[config.mk]
export PLATFORM = asap7
export DESIGN_NAME = stack_ctrl_flat
export DESIGN_NICKNAME = d
export VERILOG_FILES = /design/src/rtl/stack_ctrl_if.sv /design/src/rtl/stack_ctrl.sv /design/src/flat_wrapper.sv
export SDC_FILE = /design/constraint.sdc
export NUM_CORES = 1
export LEC_CHECK = 0
export BUFFER_PORTS_ARGS = -buffer_cell BUFx4_ASAP7_75t_R
export CORE_MARGIN = 1
export CORE_UTILIZATION = 45
export CORNER = BC
export CTS_BUF_LIST = BUFx2_ASAP7_75t_R
export DETAILED_ROUTE_END_ITERATION = 6
export PLACE_DENSITY_LB_ADDON = 0.15
export SYNTH_ARGS = -nofsm -noshare
export SYNTH_HDL_FRONTEND = slang
export SYNTH_SLANG_ARGS = --single-unit
[constraint.sdc]
# times in ps, capacitances in fF
create_clock -name clk -period 424 [get_ports clk]
set_input_delay 127.2 -clock clk [delete_from_list [all_inputs] [get_ports clk]]
set_output_delay 127.2 -clock clk [all_outputs]
set_load 2 [all_outputs]
[src/rtl/stack_ctrl_if.sv]
// Bundle between the stack controller and its user / register bank.
//   master: drives push/pop/clr requests, observes indices and status
//   slave : the controller; consumes requests, drives wr_idx/wr_en, rd_idx and status
// Signals:
//   push, pop, clr      request inputs to the controller
//   wr_idx, wr_en       write decoder index / enable (combinational)
//   rd_idx, rd_valid    top-of-stack index and validity
//   count, full, empty  occupancy
//   overflow, underflow sticky error flags
//   hwm                 high-water mark of count
interface stack_ctrl_if #(
  parameter int unsigned AW = 3
);
  logic          push;
  logic          pop;
  logic          clr;
  logic [AW-1:0] wr_idx;
  logic          wr_en;
  logic [AW-1:0] rd_idx;
  logic          rd_valid;
  logic [AW:0]   count;
  logic          full;
  logic          empty;
  logic          overflow;
  logic          underflow;
  logic [AW:0]   hwm;

  modport master (
    output push, pop, clr,
    input  wr_idx, wr_en, rd_idx, rd_valid, count, full, empty, overflow, underflow, hwm
  );

  modport slave (
    input  push, pop, clr,
    output wr_idx, wr_en, rd_idx, rd_valid, count, full, empty, overflow, underflow, hwm
  );
endinterface

[src/rtl/stack_ctrl.sv]
// Control unit for a 2**AW-entry pushdown stack register bank. Holds the stack
// pointer (count), decodes push/pop/clr into a write index + enable for the
// bank's one-hot write decoder, and drives the top-of-stack read index.
// Ports:
//   clk      system clock, rising edge
//   rst_n    asynchronous active-low reset
//   ctrl_io  stack_ctrl_if.slave bundle (requests in, indices/status out)
module stack_ctrl #(
  parameter int unsigned AW = 3
) (
  input  logic         clk,
  input  logic         rst_n,
  stack_ctrl_if.slave  ctrl_io
);

  localparam logic [AW:0] DepthVal = {1'b1, {AW{1'b0}}};

  logic [AW:0]   count_q, count_d;
  logic [AW:0]   hwm_q, hwm_d;
  logic          ovf_q, ovf_d;
  logic          unf_q, unf_d;
  logic [AW-1:0] rd_idx_q, rd_idx_d;
  logic [AW-1:0] wr_idx_c;
  logic          wr_en_c;
  logic          full_c, empty_c;

  assign full_c  = (count_q == DepthVal);
  assign empty_c = (count_q == '0);

  always_comb begin
    count_d  = count_q;
    ovf_d    = ovf_q;
    unf_d    = unf_q;
    wr_idx_c = count_q[AW-1:0];
    wr_en_c  = 1'b0;

    if (ctrl_io.clr) begin
      count_d = '0;
      ovf_d   = 1'b0;
      unf_d   = 1'b0;
    end else if (ctrl_io.push && ctrl_io.pop && !empty_c) begin
      // Replace top: rd_idx_q always holds count-1 while non-empty.
      wr_idx_c = rd_idx_q;
      wr_en_c  = 1'b1;
    end else if (ctrl_io.push && !full_c) begin
      // Also covers push&pop on an empty stack.
      wr_en_c = 1'b1;
      count_d = count_q + (AW+1)'(1);
    end else if (ctrl_io.push) begin
      ovf_d = 1'b1;
    end else if (ctrl_io.pop && !empty_c) begin
      count_d = count_q - (AW+1)'(1);
    end else if (ctrl_io.pop) begin
      unf_d = 1'b1;
    end

    if (ctrl_io.clr) begin
      hwm_d = '0;
    end else begin
      hwm_d = (count_d > hwm_q) ? count_d : hwm_q;
    end

    // Low bits of count-1; a full stack (low bits 0) wraps to the last entry.
    if (count_d == '0) begin
      rd_idx_d = '0;
    end else begin
      rd_idx_d = count_d[AW-1:0] - AW'(1);
    end
  end

  always_ff @(posedge clk or negedge rst_n) begin
    if (!rst_n) begin
      count_q  <= '0;
      hwm_q    <= '0;
      ovf_q    <= 1'b0;
      unf_q    <= 1'b0;
      rd_idx_q <= '0;
    end else begin
      count_q  <= count_d;
      hwm_q    <= hwm_d;
      ovf_q    <= ovf_d;
      unf_q    <= unf_d;
      rd_idx_q <= rd_idx_d;
    end
  end

  // Gate with rst_n so a write is aborted the instant reset asserts.
  assign ctrl_io.wr_en     = wr_en_c & rst_n;
  assign ctrl_io.wr_idx    = wr_idx_c;
  assign ctrl_io.rd_idx    = rd_idx_q;
  assign ctrl_io.rd_valid  = ~empty_c;
  assign ctrl_io.count     = count_q;
  assign ctrl_io.full      = full_c;
  assign ctrl_io.empty     = empty_c;
  assign ctrl_io.overflow  = ovf_q;
  assign ctrl_io.underflow = unf_q;
  assign ctrl_io.hwm       = hwm_q;

endmodule

[src/flat_wrapper.sv]
// flat-port wrapper written by rule: the top's interface ports become plain ports
module stack_ctrl_flat 
#(
  parameter int unsigned AW = 3
)
  (clk, rst_n, ctrl_io_push, ctrl_io_pop, ctrl_io_clr, ctrl_io_wr_idx, ctrl_io_wr_en, ctrl_io_rd_idx, ctrl_io_rd_valid, ctrl_io_count, ctrl_io_full, ctrl_io_empty, ctrl_io_overflow, ctrl_io_underflow, ctrl_io_hwm);
  stack_ctrl_if #(.AW(AW)) ctrl_io_i ();
  input  logic clk;
  input  logic rst_n;
  input wire logic [$bits(ctrl_io_i.push)-1:0] ctrl_io_push;
  input wire logic [$bits(ctrl_io_i.pop)-1:0] ctrl_io_pop;
  input wire logic [$bits(ctrl_io_i.clr)-1:0] ctrl_io_clr;
  output wire logic [$bits(ctrl_io_i.wr_idx)-1:0] ctrl_io_wr_idx;
  output wire logic [$bits(ctrl_io_i.wr_en)-1:0] ctrl_io_wr_en;
  output wire logic [$bits(ctrl_io_i.rd_idx)-1:0] ctrl_io_rd_idx;
  output wire logic [$bits(ctrl_io_i.rd_valid)-1:0] ctrl_io_rd_valid;
  output wire logic [$bits(ctrl_io_i.count)-1:0] ctrl_io_count;
  output wire logic [$bits(ctrl_io_i.full)-1:0] ctrl_io_full;
  output wire logic [$bits(ctrl_io_i.empty)-1:0] ctrl_io_empty;
  output wire logic [$bits(ctrl_io_i.overflow)-1:0] ctrl_io_overflow;
  output wire logic [$bits(ctrl_io_i.underflow)-1:0] ctrl_io_underflow;
  output wire logic [$bits(ctrl_io_i.hwm)-1:0] ctrl_io_hwm;
  assign ctrl_io_i.push = ctrl_io_push;
  assign ctrl_io_i.pop = ctrl_io_pop;
  assign ctrl_io_i.clr = ctrl_io_clr;
  assign ctrl_io_wr_idx = ctrl_io_i.wr_idx;
  assign ctrl_io_wr_en = ctrl_io_i.wr_en;
  assign ctrl_io_rd_idx = ctrl_io_i.rd_idx;
  assign ctrl_io_rd_valid = ctrl_io_i.rd_valid;
  assign ctrl_io_count = ctrl_io_i.count;
  assign ctrl_io_full = ctrl_io_i.full;
  assign ctrl_io_empty = ctrl_io_i.empty;
  assign ctrl_io_overflow = ctrl_io_i.overflow;
  assign ctrl_io_underflow = ctrl_io_i.underflow;
  assign ctrl_io_hwm = ctrl_io_i.hwm;
  stack_ctrl #(.AW(AW)) u_core (.clk(clk), .rst_n(rst_n), .ctrl_io(ctrl_io_i));
endmodule
==> summary.md <==
| Metric | Value |
|---|---|
| Min cycle time layout | 385 ps |
| Routed wire length | 305 um |
| Die outline height | 7.77 um |
| Power Dens Cells | 5040 mW/mm^2 |
| Compound-gate portion of the synthesized area | 0.202 |
| Fin. Hold Viols | 0 |
| Max-cap violation count | 0 |
| FF+latch count, synth | 13 |
| Syn avg cell area | 0.126 um^2 |
| Setup Fix Bufs, Post-CTS | 0 |
| Skew final | 1.99 ps |
| # rows | 21 |
| Final slew viol count | 0 |
| Hpwl dp | 247 um |
| Max_slew headroom | 0.755 |
| Via count | 1203 |
| Global route total overflow | 0 |
| Synth cell types | 33 |
| PnR worst setup slack | 39.2 ps |
| Placed inst area | 18.5 um^2 |
| Total CTS buffers | 3 |
| Vias in the first global route | 1104 |
| Placeable Area | 32.5 um^2 |
| Required @ worst endpoint | 297 ps |
| Resize count post-CTS | 0 |
| Ratio of cells with drive above 1 in the final layout | 0.353 |
| Crit path kind | primary input to primary output |
| XOR/XNOR share of the synthesized area | 0.0107 |
| F_max | 2.60 GHz |
| Wire per inst | 1.56 um |
| Crit Path Max Fanout | 11 |
| Final setup fails | 0 |
| Max IR drop VDD | 3.76 mV |
| Layout area overhead | 25.4% |
| R2R Setup Slk | 162 ps |
| Initial DRC count | 12 |
| Tcrit/Tclk final | 0.908 |
| P_leak | 10.5 nW |
| Critical Path End Type | primary output |
| Startpoint types | primary input |
| Antenna Cells | 0 |
| Boundary Pins | 25 |
| Largest family of logic cells by synthesized area | simple AND/OR/NAND/NOR gates |
| Post-route ant nets | 0 |
| Worst skew pair latency | 31 ps |
| Overall power | 0.0000946 W |
| Global Route Usage Sum | 0.0654 |
| Critical Path AT | 258 ps |
| Gpl congestion | 0.488 |
| DP Worst Slack | 40.8 ps |
| Initial core utilization | 0.461 |
| Sequential-to-total area share from yosys stat | 0.329 |
| Clock-pin slew on the worst setup and hold paths | 18 ps |
| H-tree lvl count | 1 |
| Adder-Cell Fraction of Synth Area | 0 |
| Die ar. | 60.3 um^2 |
| Slew at the pin with the worst max-slew slack | 78.3 ps |
| Die W | 7.77 um |
| Nets@finish | 159 |
| Post-route DRC violation count | 0 |
| Yosys warns | 1 |
| Simple-Gate Fraction of Synth Area | 0.340 |
| RSZ-0062 raised after global routing | false |
| CTS tree | built |
| Status | complete, no violations |
| Number of hold buffers added after cts | 0 |
| Largest net degree at the start of global routing | 15 |
| Via/cell ratio | 6.17 |
| Clk buf depth | 2 |
| Clock Tree Root | BUFx2 |
| Pre-antenna DRT Iters | 3 |
| Cell area after synthesis | 15.0 um^2 |
| Number of port buffers | 24 |
| Clock Sink Count | 13 |
| Final Cell Area | 18.8 um^2 |
| Setup TNS | 0 ps |
| Type of the worst min-delay path | flip-flop to flip-flop |
| Syn Inst Count | 119 |
| First-pass GRT wire length | 503 um |
| Worst-case hold slack | 49.6 ps |
[per-stage QoR]
stage                      util  instances
after CTS                 0.579        195
final                     0.579        195
after global placement    0.570        191
after global routing      0.579        195
after detailed placement  0.570        191
after floorplan               -        131
[cell usage after synthesis (all sizes together)]
cell / number / area (um^2)
INV: 20 / 1.05
DFFASRHQN: 13 / 4.93
AO21: 10 / 0.919
NAND2: 10 / 0.875
AND2: 8 / 0.758
OR4: 7 / 0.714
AND3: 6 / 0.642
AND4: 6 / 0.612
BUF: 6 / 0.685
AOI21: 5 / 0.583
OA21: 5 / 0.510
AND5: 4 / 0.467
OR3: 4 / 0.350
NOR2: 2 / 0.175
OAI21: 2 / 0.233
OR5: 2 / 0.248
AO32: 1 / 0.117
AOI22: 1 / 0.146
NAND3: 1 / 0.160
OA31: 1 / 0.219
OA33: 1 / 0.146
OAI22: 1 / 0.146
OR2: 1 / 0.0875
TIEHI: 1 / 0.0437
XNOR2: 1 / 0.160
[per-layer routing]
metal / routed length [um] / GRT usage / vias up
M1: - / - / 474
M2: 112 / 0.137 / 650
M4: 28 / 0.0301 / 12
M7: 0 / 0 / -
M6: 0 / 0 / 0
M3: 156 / 0.143 / 67
M5: 7 / 0.00654 / 0
[cell type report]
class	count	area [um^2]
repair buffers	24	2.45
fillers	186	13.7
multi-input cells	79	8.27
well taps	42	1.22
inverters	20	1.05
flip-flops and latches	13	4.93
clock buffers	4	0.292
tie cells	13	0.569
[report_power, final]
group | internal (W) | total [W] | switching (W) | leakage, nW
Sequential | 0.0000293 | 0.0000319 | 0.00000256 | 1.32
Combinational | 0.0000168 | 0.0000348 | 0.0000180 | 9.00
Clock | 0.0000126 | 0.0000279 | 0.0000154 | 0.174
Total | 0.0000586 | 0.0000946 | 0.0000359 | 10.5
[critical path: stages]
cell and delay, ps:
BUFx4 21, INVx1 16, OR4x1 42, NAND2x1 12, OA21x2 18, BUFx4 18
[path summary, 6_finish.rpt]
kind                                         start                       end  depth (start not counted)
max                                   ctrl_io_push         ctrl_io_wr_idx[1]                          6
min                        u_core.ctrl_io.overflow   u_core.ctrl_io.overflow                          2
max reg2reg                u_core.ctrl_io.count[1]     u_core.ctrl_io.hwm[0]                          7
min reg2reg                u_core.ctrl_io.overflow   u_core.ctrl_io.overflow                          2
max in group asynchronous                    rst_n     u_core.ctrl_io.hwm[2]                          1
min in group asynchronous                    rst_n  u_core.ctrl_io.underflow                          1
[cell families after synthesis]
| logic type | after synthesis |
|---|---|
| buffers and inverters | 26 |
| DFF | 13 |
| and+or+nand+nor | 51 |
| xor gates and xnor gates | 1 |
| AOI/OAI and AO/OA | 27 |
| other | 1 |
[cell usage in the layout, fill, tap and decap left out, drive strengths merged, types with 2 or more instances in the layout]
cell type / instances
OAI21: 2
BUF: 28
NAND2: 10
AOI21: 5
OR5: 2
OR3: 4
AND3: 6
AND4: 6
INV: 20
NOR2: 2
AND2: 8
AO21: 10
OR4: 7
DFFASRHQN: 13
AND5: 4
OA21: 5
TIEHI: 13
[sequential cells by signal (all words and copies together), names as in the netlist]
register,cells
u_core.ctrl_io.rd_idx,3
u_core.ctrl_io.hwm,4
u_core.ctrl_io.count,4
u_core.ctrl_io.overflow,1
u_core.ctrl_io.underflow,1
Power figures use the tool's default switching activity.
